**src/rtl/cache_bus_arbiter_pkg.sv**
```systemverilog
`default_nettype none
// ============================================================================
// Module      : cache_bus_arbiter_pkg
// Description : Constants and FSM state encodings for the cache bus arbiter.
//               The cache controllers import this package as well.
// Revision    : 1.0 - initial release
// ============================================================================
package cache_bus_arbiter_pkg;

    localparam int LINE_WORDS_DEF = 16;  // 32-bit beats per cache line
    localparam int WORD_W         = 32;  // beat width
    localparam int OFFSET_W       = 6;   // byte offset bits within a line
    localparam int BEAT_W         = 4;   // read beat counter width

    typedef enum logic [1:0] {
        R_IDLE = 2'd0,
        R_ADDR = 2'd1,
        R_DATA = 2'd2
    } rd_state_e;

    typedef enum logic [1:0] {
        W_IDLE = 2'd0,
        W_ADDR = 2'd1,
        W_DATA = 2'd2
    } wr_state_e;

endpackage : cache_bus_arbiter_pkg
`default_nettype wire

```
**src/rtl/cache_bus_arbiter_line_wr_buffer.sv**
```systemverilog
`default_nettype none
// ============================================================================
// Module      : line_wr_buffer
// Description : Holds one dirty line for writeback and steps through it one
//               32-bit word per accepted beat.
// Ports       : clk, reset        - clock, synchronous active-high reset
//               load_i, line_i    - capture a full line (also rewinds index)
//               start_i           - rewind the beat index to word 0
//               adv_i             - advance to the next word
//               word_o, last_o    - current word, index is on the final word
// Revision    : 1.0 - initial release
// ============================================================================
module line_wr_buffer
    import cache_bus_arbiter_pkg::*;
#(
    parameter int LINE_WORDS = LINE_WORDS_DEF
) (
    input  logic                         clk,
    input  logic                         reset,
    input  logic                         load_i,
    input  logic [LINE_WORDS*WORD_W-1:0] line_i,
    input  logic                         start_i,
    input  logic                         adv_i,
    output logic [WORD_W-1:0]            word_o,
    output logic                         last_o
);

    localparam int IDX_W = (LINE_WORDS > 1) ? $clog2(LINE_WORDS) : 1;

    logic [LINE_WORDS-1:0][WORD_W-1:0] line_q;
    logic [IDX_W-1:0]                  idx_q;
    logic [IDX_W-1:0]                  idx_d;

    always_comb begin
        idx_d = idx_q;
        if (load_i || start_i) begin
            idx_d = '0;
        end else if (adv_i) begin
            idx_d = idx_q + 1'b1;
        end
    end

    always_ff @(posedge clk) begin
        if (reset) begin
            line_q <= '0;
            idx_q  <= '0;
        end else begin
            if (load_i) begin
                line_q <= line_i;
            end
            idx_q <= idx_d;
        end
    end

    assign word_o = line_q[idx_q];
    assign last_o = (idx_q == IDX_W'(LINE_WORDS - 1));

endmodule : line_wr_buffer
`default_nettype wire

```
**src/rtl/cache_bus_arbiter.sv**
```systemverilog
`default_nettype none
// ============================================================================
// Module      : cache_bus_arbiter
// Description : Shares one memory port between I-cache and D-cache refills
//               (round-robin read FSM) and D-cache dirty-line writebacks
//               (buffered write FSM). Both FSMs run concurrently; a refill of
//               a line that is being written back waits for the writeback.
// Ports       : clk, reset                - clock, sync active-high reset
//               ic_rd_* / dc_rd_*         - refill request/ack per cache
//               ic_ret_* / dc_ret_*       - refill beats routed to requester
//               dc_wr_*                   - writeback request and line data
//               mem_rd_* / mem_ret_*      - memory read address / return
//               mem_wr_*                  - memory write address / beats
// Revision    : 1.0 - initial release
// ============================================================================
module cache_bus_arbiter
    import cache_bus_arbiter_pkg::*;
#(
    parameter int LINE_WORDS = LINE_WORDS_DEF,
    parameter int ADDR_W     = 32
) (
    input  logic                         clk,
    input  logic                         reset,
    input  logic                         ic_rd_req,
    input  logic [ADDR_W-1:0]            ic_rd_addr,
    output logic                         ic_rd_rdy,
    output logic                         ic_ret_valid,
    output logic                         ic_ret_last,
    output logic [WORD_W-1:0]            ic_ret_data,
    input  logic                         dc_rd_req,
    input  logic [ADDR_W-1:0]            dc_rd_addr,
    output logic                         dc_rd_rdy,
    output logic                         dc_ret_valid,
    output logic                         dc_ret_last,
    output logic [WORD_W-1:0]            dc_ret_data,
    input  logic                         dc_wr_req,
    input  logic [ADDR_W-1:0]            dc_wr_addr,
    input  logic [LINE_WORDS*WORD_W-1:0] dc_wr_data,
    output logic                         dc_wr_rdy,
    output logic                         mem_rd_req,
    output logic [ADDR_W-1:0]            mem_rd_addr,
    input  logic                         mem_rd_rdy,
    input  logic                         mem_ret_valid,
    input  logic                         mem_ret_last,
    input  logic [WORD_W-1:0]            mem_ret_data,
    output logic                         mem_wr_req,
    output logic [ADDR_W-1:0]            mem_wr_addr,
    input  logic                         mem_wr_rdy,
    output logic                         mem_wr_valid,
    output logic [WORD_W-1:0]            mem_wr_data,
    output logic                         mem_wr_last,
    input  logic                         mem_wr_ready
);

    localparam int LINE_AW = ADDR_W - OFFSET_W;

    // ---------------- state ----------------
    rd_state_e          rd_state_q, rd_state_d;
    logic               rd_gnt_dc_q, rd_gnt_dc_d;   // 1: D-cache owns the read
    logic [LINE_AW-1:0] rd_line_q, rd_line_d;
    logic               rr_dc_q, rr_dc_d;           // 1: D-cache wins a tie
    logic [BEAT_W-1:0]  beat_cnt_q, beat_cnt_d;

    wr_state_e          wr_state_q, wr_state_d;
    logic [LINE_AW-1:0] wr_line_q, wr_line_d;

    logic               w_buf_load, w_buf_start, w_buf_adv, w_buf_last;
    logic [WORD_W-1:0]  w_buf_word;

    // ---------------- read eligibility ----------------
    // A refill must not overtake a writeback of the same line. That covers a
    // writeback already buffered and one being accepted in this very cycle.
    logic w_wr_accept, w_ic_hazard, w_dc_hazard, w_ic_elig, w_dc_elig, w_pick_dc;

    assign w_wr_accept = !reset && (wr_state_q == W_IDLE) && dc_wr_req;

    assign w_ic_hazard = ((wr_state_q != W_IDLE) && (ic_rd_addr[ADDR_W-1:OFFSET_W] == wr_line_q))
                      || (w_wr_accept && (ic_rd_addr[ADDR_W-1:OFFSET_W] == dc_wr_addr[ADDR_W-1:OFFSET_W]));
    assign w_dc_hazard = ((wr_state_q != W_IDLE) && (dc_rd_addr[ADDR_W-1:OFFSET_W] == wr_line_q))
                      || (w_wr_accept && (dc_rd_addr[ADDR_W-1:OFFSET_W] == dc_wr_addr[ADDR_W-1:OFFSET_W]));

    assign w_ic_elig = ic_rd_req && !w_ic_hazard;
    assign w_dc_elig = dc_rd_req && !w_dc_hazard;
    assign w_pick_dc = w_dc_elig && (!w_ic_elig || rr_dc_q);

    // ---------------- read FSM ----------------
    always_comb begin
        rd_state_d   = rd_state_q;
        rd_gnt_dc_d  = rd_gnt_dc_q;
        rd_line_d    = rd_line_q;
        rr_dc_d      = rr_dc_q;
        beat_cnt_d   = beat_cnt_q;
        mem_rd_req   = 1'b0;
        ic_rd_rdy    = 1'b0;
        dc_rd_rdy    = 1'b0;
        ic_ret_valid = 1'b0;
        ic_ret_last  = 1'b0;
        dc_ret_valid = 1'b0;
        dc_ret_last  = 1'b0;
        if (!reset) begin
            case (rd_state_q)
                R_IDLE: begin
                    if (w_ic_elig || w_dc_elig) begin
                        rd_gnt_dc_d = w_pick_dc;
                        rd_line_d   = w_pick_dc ? dc_rd_addr[ADDR_W-1:OFFSET_W]
                                                : ic_rd_addr[ADDR_W-1:OFFSET_W];
                        // The pointer only moves on a real contest, so a lone
                        // request does not steal the other side's next turn.
                        if (w_ic_elig && w_dc_elig) begin
                            rr_dc_d = !w_pick_dc;
                        end
                        rd_state_d = R_ADDR;
                    end
                end
                R_ADDR: begin
                    mem_rd_req = 1'b1;
                    if (mem_rd_rdy) begin
                        ic_rd_rdy  = !rd_gnt_dc_q;
                        dc_rd_rdy  = rd_gnt_dc_q;
                        beat_cnt_d = '0;
                        rd_state_d = R_DATA;
                    end
                end
                R_DATA: begin
                    ic_ret_valid = mem_ret_valid && !rd_gnt_dc_q;
                    ic_ret_last  = mem_ret_valid && mem_ret_last && !rd_gnt_dc_q;
                    dc_ret_valid = mem_ret_valid && rd_gnt_dc_q;
                    dc_ret_last  = mem_ret_valid && mem_ret_last && rd_gnt_dc_q;
                    if (mem_ret_valid) begin
                        beat_cnt_d = beat_cnt_q + 1'b1;
                        if (mem_ret_last) begin
                            rd_state_d = R_IDLE;
                        end
                    end
                end
                default: rd_state_d = R_IDLE;
            endcase
        end
    end

    // ---------------- write FSM ----------------
    always_comb begin
        wr_state_d   = wr_state_q;
        wr_line_d    = wr_line_q;
        w_buf_load   = 1'b0;
        w_buf_start  = 1'b0;
        w_buf_adv    = 1'b0;
        dc_wr_rdy    = 1'b0;
        mem_wr_req   = 1'b0;
        mem_wr_valid = 1'b0;
        mem_wr_last  = 1'b0;
        if (!reset) begin
            case (wr_state_q)
                W_IDLE: begin
                    dc_wr_rdy = 1'b1;
                    if (dc_wr_req) begin
                        wr_line_d  = dc_wr_addr[ADDR_W-1:OFFSET_W];
                        w_buf_load = 1'b1;
                        wr_state_d = W_ADDR;
                    end
                end
                W_ADDR: begin
                    mem_wr_req = 1'b1;
                    if (mem_wr_rdy) begin
                        w_buf_start = 1'b1;
                        wr_state_d  = W_DATA;
                    end
                end
                W_DATA: begin
                    mem_wr_valid = 1'b1;
                    mem_wr_last  = w_buf_last;
                    if (mem_wr_ready) begin
                        w_buf_adv = 1'b1;
                        if (w_buf_last) begin
                            wr_state_d = W_IDLE;
                        end
                    end
                end
                default: wr_state_d = W_IDLE;
            endcase
        end
    end

    // ---------------- registers ----------------
    always_ff @(posedge clk) begin
        if (reset) begin
            rd_state_q  <= R_IDLE;
            rd_gnt_dc_q <= 1'b0;
            rd_line_q   <= '0;
            rr_dc_q     <= 1'b1;
            beat_cnt_q  <= '0;
            wr_state_q  <= W_IDLE;
            wr_line_q   <= '0;
        end else begin
            rd_state_q  <= rd_state_d;
            rd_gnt_dc_q <= rd_gnt_dc_d;
            rd_line_q   <= rd_line_d;
            rr_dc_q     <= rr_dc_d;
            beat_cnt_q  <= beat_cnt_d;
            wr_state_q  <= wr_state_d;
            wr_line_q   <= wr_line_d;
        end
    end

    line_wr_buffer #(
        .LINE_WORDS (LINE_WORDS)
    ) u_line_wr_buffer (
        .clk     (clk),
        .reset   (reset),
        .load_i  (w_buf_load),
        .line_i  (dc_wr_data),
        .start_i (w_buf_start),
        .adv_i   (w_buf_adv),
        .word_o  (w_buf_word),
        .last_o  (w_buf_last)
    );

    // ---------------- datapath outputs ----------------
    assign mem_rd_addr = {rd_line_q, {OFFSET_W{1'b0}}};
    assign mem_wr_addr = {wr_line_q, {OFFSET_W{1'b0}}};
    assign mem_wr_data = w_buf_word;
    assign ic_ret_data = mem_ret_data;
    assign dc_ret_data = mem_ret_data;

    // Byte offsets of line addresses carry no information here.
    logic unused_offsets;
    assign unused_offsets = ^{ic_rd_addr[OFFSET_W-1:0], dc_rd_addr[OFFSET_W-1:0],
                              dc_wr_addr[OFFSET_W-1:0]};

endmodule : cache_bus_arbiter
`default_nettype wire
```
**config.mk**
```make
export PLATFORM = asap7
export DESIGN_NAME = cache_bus_arbiter
export DESIGN_NICKNAME = d
export VERILOG_FILES = /design/src/rtl/cache_bus_arbiter_pkg.sv /design/src/rtl/cache_bus_arbiter_line_wr_buffer.sv /design/src/rtl/cache_bus_arbiter.sv
export SDC_FILE = /design/constraint.sdc
export NUM_CORES = 1
export LEC_CHECK = 0
export ABC_AREA = 1
export BUFFER_PORTS_ARGS = -buffer_cell BUFx2_ASAP7_75t_R
export CAP_MARGIN = 20
export CORE_ASPECT_RATIO = 0.7
export CORE_MARGIN = 1.5
export CORE_UTILIZATION = 40
export CORNER = BC
export DETAILED_ROUTE_END_ITERATION = 7
export PLACE_DENSITY = 0.62
export SYNTH_ARGS = -nofsm -noshare
export SYNTH_HDL_FRONTEND = slang
export SYNTH_SLANG_ARGS = --single-unit
```
**constraint.sdc**
```tcl
# times in ps, capacitances in fF
create_clock -name clk -period 750 [get_ports clk]
set_clock_uncertainty 15 [all_clocks]
set_input_delay 75 -clock clk [delete_from_list [all_inputs] [get_ports clk]]
set_output_delay 75 -clock clk [all_outputs]
set_load 0.5 [all_outputs]
```
==> results.tsv, run 1 <==
stage	metric	value	unit
status	outcome	complete, but fails checks	
status	failing checks	max-slew violations	
clock_network	Clock Pin Slew Worst Setup and Hold Paths	23	ps
routing	WL/cell	3.24	um
clock_network	post-cts resize count	0	
clock_network	cts hold-fix bufs	652	
worst_setup_path	reg2reg setup slack	342	ps
worst_hold_path	Hold Path End	u_line_wr_buffer.line_q[47]	
routing	WL final	14200	um
routing	violation count after the first detailed-route iteration	1236	
sta	Fmax	1800	MHz
worst_setup_path	Register-to-Register Path Depth	5	
clock_network	Root Buffer	BUFx8	
run	Max-cap violations	0	
final_layout	Multi-input gate area	167	um^2
sta	final hold viol count	0	
routing	DRC viols	0	
floorplanning	IO Pins	821	
worst_hold_path	hold path cells	3	
sta	RSZ-0062 raised after global routing	no	
pwr	P per Cell Area	5620	mW/mm^2
floorplanning	full die area	0.00118	mm^2
logic_synthesis	Mapped Area	391	um^2
routing	number of vias per cell	8.00	
worst_setup_path	critical path required time	660	ps
final_layout	Final Cell Area	486	um^2
logic_synthesis	sequential share of the synthesized area	42.8	%
place	HPWL after DPL	10200	um
global_routing	All-Layer GR Usage	13.7	%
global_routing	vias in the first global route	30723	
floorplanning	die height	29.2	um
global_routing	residual overflow from global routing	0	
routing	via count	35192	
logic_synthesis	Mapped Cells	3082	
final_layout	Area Overhead vs Synth	24.1	%
worst_setup_path	most used cell, CP	AO21x1	
worst_setup_path	WS Path Type	register to primary output	
worst_hold_path	Worst Hold Class	input pin to register	
floorplanning	FP Rows	96	
worst_setup_path	CP Capture Type	primary output	
clock_network	CTS max path bufs	3	
global_routing	first-pass GRT wire length	19600	um
final_layout	Register Area	167	um^2
worst_setup_path	critical-path cell list	INVx3, BUFx3, AO21x1, AO21x1, OA211x2, AO21x1, AO21x1, OAI21x1, BUFx2	
floorplanning	core area	969	um^2
logic_synthesis	Syn. warnings	1	
routing	Post-DRT Antenna Nets	0	
worst_setup_path	Worst Path Arrival	467	ps
clock_network	clk sinks	574	
clock_network	TritonCTS clock tree	done	
sta	relative slew slack	-50.6	%
final_layout	fill cell count	5057	
place	port bufs	694	
logic_synthesis	Yosys reg bits	574	
worst_hold_path	hold path startpoint	dc_wr_data[47]	
logic_synthesis	Post-synth top flop	DFFHQNx1	
logic_synthesis	syn avg cell area	0.127	um^2
sta	Final Setup Violations	0	
clock_network	H-tree depth	1	
final_layout	net count reported at finish	4787	
worst_setup_path	crit start category	register	
clock_network	Post-CTS Setup Bufs	0	
final_layout	share of post-route cells with drive strength above 1	39.7	%
sta	min cycle time layout	557	ps
floorplanning	Die W	40.4	um
place	dpl cell area	425	um^2
logic_synthesis	Async SR Flop Fraction	0	%
clock_network	TritonCTS buffer count	29	
clock_network	Worst-Skew Late Latency	83	ps
routing	DR WL M3	6640	um
worst_setup_path	launch point of the worst reg-to-reg path	wr_state_q[1]	
pwr	maximum vdd drop	2930	uV
logic_synthesis	Unique masters post-synth	35	
sta	Least-Margin Pin Slew	482	ps
sta	Final Slew Violations	339	
routing	first drt pass iteration count	5	
worst_setup_path	crit path max fanout	74	
floorplanning	Starting Density	40.4	%
routing	WL M4	1550	um
routing	WL M2	4690	um
worst_setup_path	FF-to-FF End	u_line_wr_buffer.line_q[349]	
pwr	P_leak	0.283	uW
place	gp weighted congestion	0.607	
final_layout	most frequent cells in the layout	1350 x BUFx2, 662 x INVx1, 572 x DFFHQNx1	
worst_setup_path	slowest cell on the critical path	DFFHQNx1	
final_layout	diode count	0	
worst_setup_path	crit-path max cell delay	68	ps
sta	setup TNS	0	ps
global_routing	largest net degree at the start of global routing	197	
final_layout	most common cell after layout, fill and taps aside	BUFx2	
sta	crit share post-route	74.3	%
per-stage QoR:
stage / utilization, % / setup slack [ps] / cells / power (uW) / hold slack [ps]
5_1_grt: 50.1 / 178 / 4399 / 2790 / 0.123
3_5_place_dp: 43.9 / 295 / 3693 / 1830 / 27.3
6_report: 50.1 / 193 / 4399 / 2730 / 3.09
3_3_place_gp: 43.9 / 297 / 3693 / 1830 / 26.8
4_1_cts: 50.1 / 207 / 4397 / 2730 / 0.000951
2_1_floorplan: - / 464 / 3093 / 1700 / 26.4
cells in the mapped netlist, drive strengths merged (5+ instances only):
cell	instances	share of area, %
INV	674	7.6
DFFHQN	574	43
AO32	549	16
BUF	361	6.9
AO21	283	6.3
NAND2	129	3.2
AO221	83	3.1
NOR2	82	1.8
XOR2	65	2.7
AOI21	58	1.7
OA21	44	1.1
OAI21	39	1.2
OA211	38	1.1
XNOR2	28	1.1
AOI221	25	1.3
AND3	18	0.40
NAND3	11	0.52
AND2	5	0.13
AOI22	5	0.19
state kept, by name, summed over array words and instances, names as in the netlist:
register and cells:
wr_state_q 2, rd_line_q 26, u_line_wr_buffer.line_q 512, rd_gnt_dc_q 1, u_line_wr_buffer.idx_q 4, rr_dc_q 1, wr_line_q 26, rd_state_q 2
how the worst max path moves through the flow:
| stage | to | start | depth (start not counted) |
|---|---|---|---|
| 2_1_floorplan | mem_wr_data[3] | u_line_wr_buffer.idx_q[1] | 8 |
| 3_3_place_gp | mem_wr_data[15] | u_line_wr_buffer.idx_q[1] | 9 |
| 3_5_place_dp | mem_wr_data[15] | u_line_wr_buffer.idx_q[1] | 9 |
| 4_1_cts | mem_wr_data[15] | u_line_wr_buffer.idx_q[1] | 9 |
| 5_1_grt | mem_wr_data[15] | u_line_wr_buffer.idx_q[1] | 9 |
| 6_report | mem_wr_data[15] | u_line_wr_buffer.idx_q[1] | 9 |
kinds of logic (layout without fill, tap and decap cells):
family	count (synthesis)	count (layout)	share of synthesized area (%)
buf+inv	1035	2100	14.5
other cells	1	12	0.0112
simple gates	255	255	6.44
xor+xnor	93	93	3.81
flops	574	574	42.8
compound gates	1124	1124	32.4
critical path: cells and delay by family, from the launching register on:
kind                   cells  cell delay, ps
buffers and inverters      3             147
AOI/OAI and AO/OA          6             124
DFF                        1              68
power breakdown:
part / internal, uW / leakage [uW] / total (uW) / switching [uW]
combinational: 289 / 0.178 / 563 / 273
sequential: 1270 / 0.0934 / 1320 / 41.7
clock: 428 / 0.0116 / 853 / 425
total: 1990 / 0.283 / 2730 / 740
layout make-up:
type | instances | share of cell area, %
clock buffers | 43 | 2.31
clock inverters | 9 | 0.201
inverters | 674 | 6.13
multi-input cells | 1472 | 34.5
flip-flops and latches | 574 | 34.5
well taps | 241 | 1.45
tie cells | 12 | 0.108
repair buffers | 1374 | 20.9
routing by layer:
metal  track usage [%]  vias up  part of all wire [%]
M1                   -    12848                     -
M2                29.4    18645                    33
M3                27.0     2924                    47
M4                3.43      687                    11
M5                6.75       76                   8.7
M6               0.893       12                  0.69
M7                   0        -                 0.035
(Power assumes the default switching activity.)
==> inputs of run 2 (changes only) <==
==> constraint.sdc (replaced) <==
# times in ps, capacitances in fF
create_clock -name clk -period 530 [get_ports clk]
set_clock_uncertainty 15 [all_clocks]
set_input_delay 53 -clock clk [delete_from_list [all_inputs] [get_ports clk]]
set_output_delay 53 -clock clk [all_outputs]
set_load 0.5 [all_outputs]
==> run 2 against run 1 <==
Net effect:
- the run ends with negative hold slack, max-slew violations unresolved
- worst setup slack worse by 120 ps
- register-to-register slack got worse by 210 ps
- combinational power is 77% higher
- sequential share of layout area decreased by 4.7 points
- final area increased by 16%
- first-iteration DRC count up 0.32%
- critical path depth down 1
- flip-flop and latch count is the same
- via count grew 13%
- clock power up 58%
- global-route usage up 0.29 points
- largest cell class is now non-clock buffers
- routed wire length increased by 6.9%
==> results.tsv, run 2 (synthesis results as in run 1) <==
stage	metric	value	unit
status	outcome	complete, but fails checks	
status	failing checks	negative hold slack, max-slew violations	
clock_network	Clock Pin Slew Worst Setup and Hold Paths	19	ps
global_routing	residual overflow from global routing	0	
clock_network	Root Buffer	BUFx8	
global_routing	first-pass GRT wire length	20000	um
final_layout	fin cells	5427	
clock_network	H-tree depth	1	
routing	WL/cell	2.80	um
final_layout	share of post-route cells with drive strength above 1	51.6	%
final_layout	diode count	0	
final_layout	most common cell after layout, fill and taps aside	BUFx2	
worst_hold_path	Worst Hold Class	input pin to register	
sta	Final Setup Violations	0	
floorplanning	die height	29.2	um
sta	post-layout worst setup margin	70.9	ps
floorplanning	FP Rows	96	
floorplanning	Starting Density	40.4	%
worst_setup_path	slowest cell on the critical path	DFFHQNx1	
clock_network	TritonCTS buffer count	29	
worst_setup_path	CP Capture Type	primary output	
sta	Least-Margin Pin Slew	333	ps
final_layout	max reg flops	512	
floorplanning	IO Pins	821	
floorplanning	full die area	0.00118	mm^2
clock_network	post-cts resize count	0	
global_routing	largest net degree at the start of global routing	136	
final_layout	Final Cell Area	563	um^2
worst_setup_path	WS Path Type	register to primary output	
sta	crit share post-route	86.6	%
place	HPWL after DPL	10300	um
clock_network	Post-CTS Setup Bufs	0	
place	gp weighted congestion	0.615	
final_layout	most frequent cells in the layout	2356 x BUFx2, 662 x INVx1, 572 x DFFHQNx1	
clock_network	Worst-Skew Late Latency	85	ps
routing	first drt pass iteration count	6	
routing	violation count after the first detailed-route iteration	1240	
place	dpl cell area	427	um^2
global_routing	All-Layer GR Usage	13.9	%
final_layout	Area Overhead vs Synth	43.8	%
clock_network	CTS max path bufs	3	
routing	number of vias per cell	7.36	
place	port bufs	694	
pwr	Pwr Total	4200	uW
routing	WL M4	1890	um
clock_network	clk sinks	574	
routing	Post-DRT Antenna Nets	0	
worst_setup_path	reg2reg setup slack	130	ps
final_layout	net count reported at finish	5814	
routing	WL final	15200	um
worst_setup_path	crit path max fanout	46	
global_routing	vias in the first global route	31551	
place	DP Worst Slack	159	ps
worst_setup_path	delay-heaviest family, CP	buffers and inverters	
sta	Fmax	2180	MHz
run	Max-cap violations	0	
routing	DR WL M3	7430	um
final_layout	Top Registers	u_line_wr_buffer.line_q: 512 flops, rd_line_q: 26 flops, wr_line_q: 26 flops	
sta	RSZ-0062 raised after global routing	no	
sta	Final Slew Violations	36	
sta	min cycle time layout	459	ps
clock_network	cts hold-fix bufs	756	
worst_setup_path	Buffers & Inverters on Critical Path	4	
sta	setup TNS	0	ps
routing	WL M2	4560	um
final_layout	Largest Register	u_line_wr_buffer.line_q	
worst_setup_path	critical path required time	462	ps
place	dpl cells	3711	
clock_network	TritonCTS clock tree	done	
worst_setup_path	crit-path max cell delay	68	ps
routing	via count	39925	
pwr	P_leak	0.338	uW
floorplanning	Die W	40.4	um
worst_setup_path	crit start category	register	
sta	final hold viol count	33	
worst_setup_path	Worst Path Arrival	391	ps
sta	relative slew slack	-4.16	%
pwr	maximum vdd drop	4010	uV
routing	DRC viols	0	
worst_setup_path	critical-path cell list	INVx3, BUFx6f, BUFx6f, AO21x1, AO21x1, AO32x1, OAI21x1, BUFx2	
pwr	P per Cell Area	7460	mW/mm^2
floorplanning	core area	969	um^2
sta	Hold Slack	-22.0	ps
-- run 2: stage by stage --
stage | hold slack (ps) | utilization, %
floorplan | 26.4 | -
global placement | 26.9 | 44.1
detailed placement | 27.3 | 44.1
CTS | -33.2 | 51.3
global route | -25.1 | 58.1
finish | -22.0 | 58.1
-- run 2: worst reg2reg max path: stages, from the launching register on --
cell,delay (ps)
DFFHQNx1,53
NAND2x2,24
NAND2x1,19
NOR2x1,17
NAND2x1,15
NOR2x1,10
AOI21x1,19
NAND3x2,43
AND2x4,60
NAND2x2,82
BUFx2,18
AOI21x1,7
BUFx2,14
-- run 2: final timing paths --
check,start,endpoint,cells past startpoint
worst min register to register,u_line_wr_buffer.line_q[264],u_line_wr_buffer.line_q[264],2
worst max-delay path,u_line_wr_buffer.idx_q[1],mem_wr_data[22],8
worst min-delay path,dc_wr_data[481],u_line_wr_buffer.line_q[481],2
worst max register to register,wr_state_q[1],rd_line_q[19],12
-- run 2: cell type report --
class / count / area [um^2]
Clock buffer: 41 / 12.9
Clock inverter: 12 / 1.36
Fill cell: 4878 / 406
Inverter: 674 / 29.8
Multi-Input combinational cell: 1472 / 167
Sequential cell: 574 / 167
Tap cell: 241 / 7.03
Tie cell: 12 / 0.525
Timing Repair Buffer: 2401 / 177
-- run 2: per-layer routing --
layer / vias to the layer above / part of all wire, % / track usage (%)
M7: - / 0.0066 / 0
M6: 12 / 0.64 / 0.960
M5: 76 / 8.1 / 8.12
M4: 771 / 12 / 4.28
M3: 3484 / 49 / 27.2
M2: 20680 / 30 / 28.6
M1: 14902 / - / -
-- run 2: report_power, final --
group	switching, uW	internal, uW	leakage [uW]
Clock	626	719	0.0139
Combinational	441	553	0.230
Sequential	59.5	1800	0.0934
Total	1130	3070	0.338
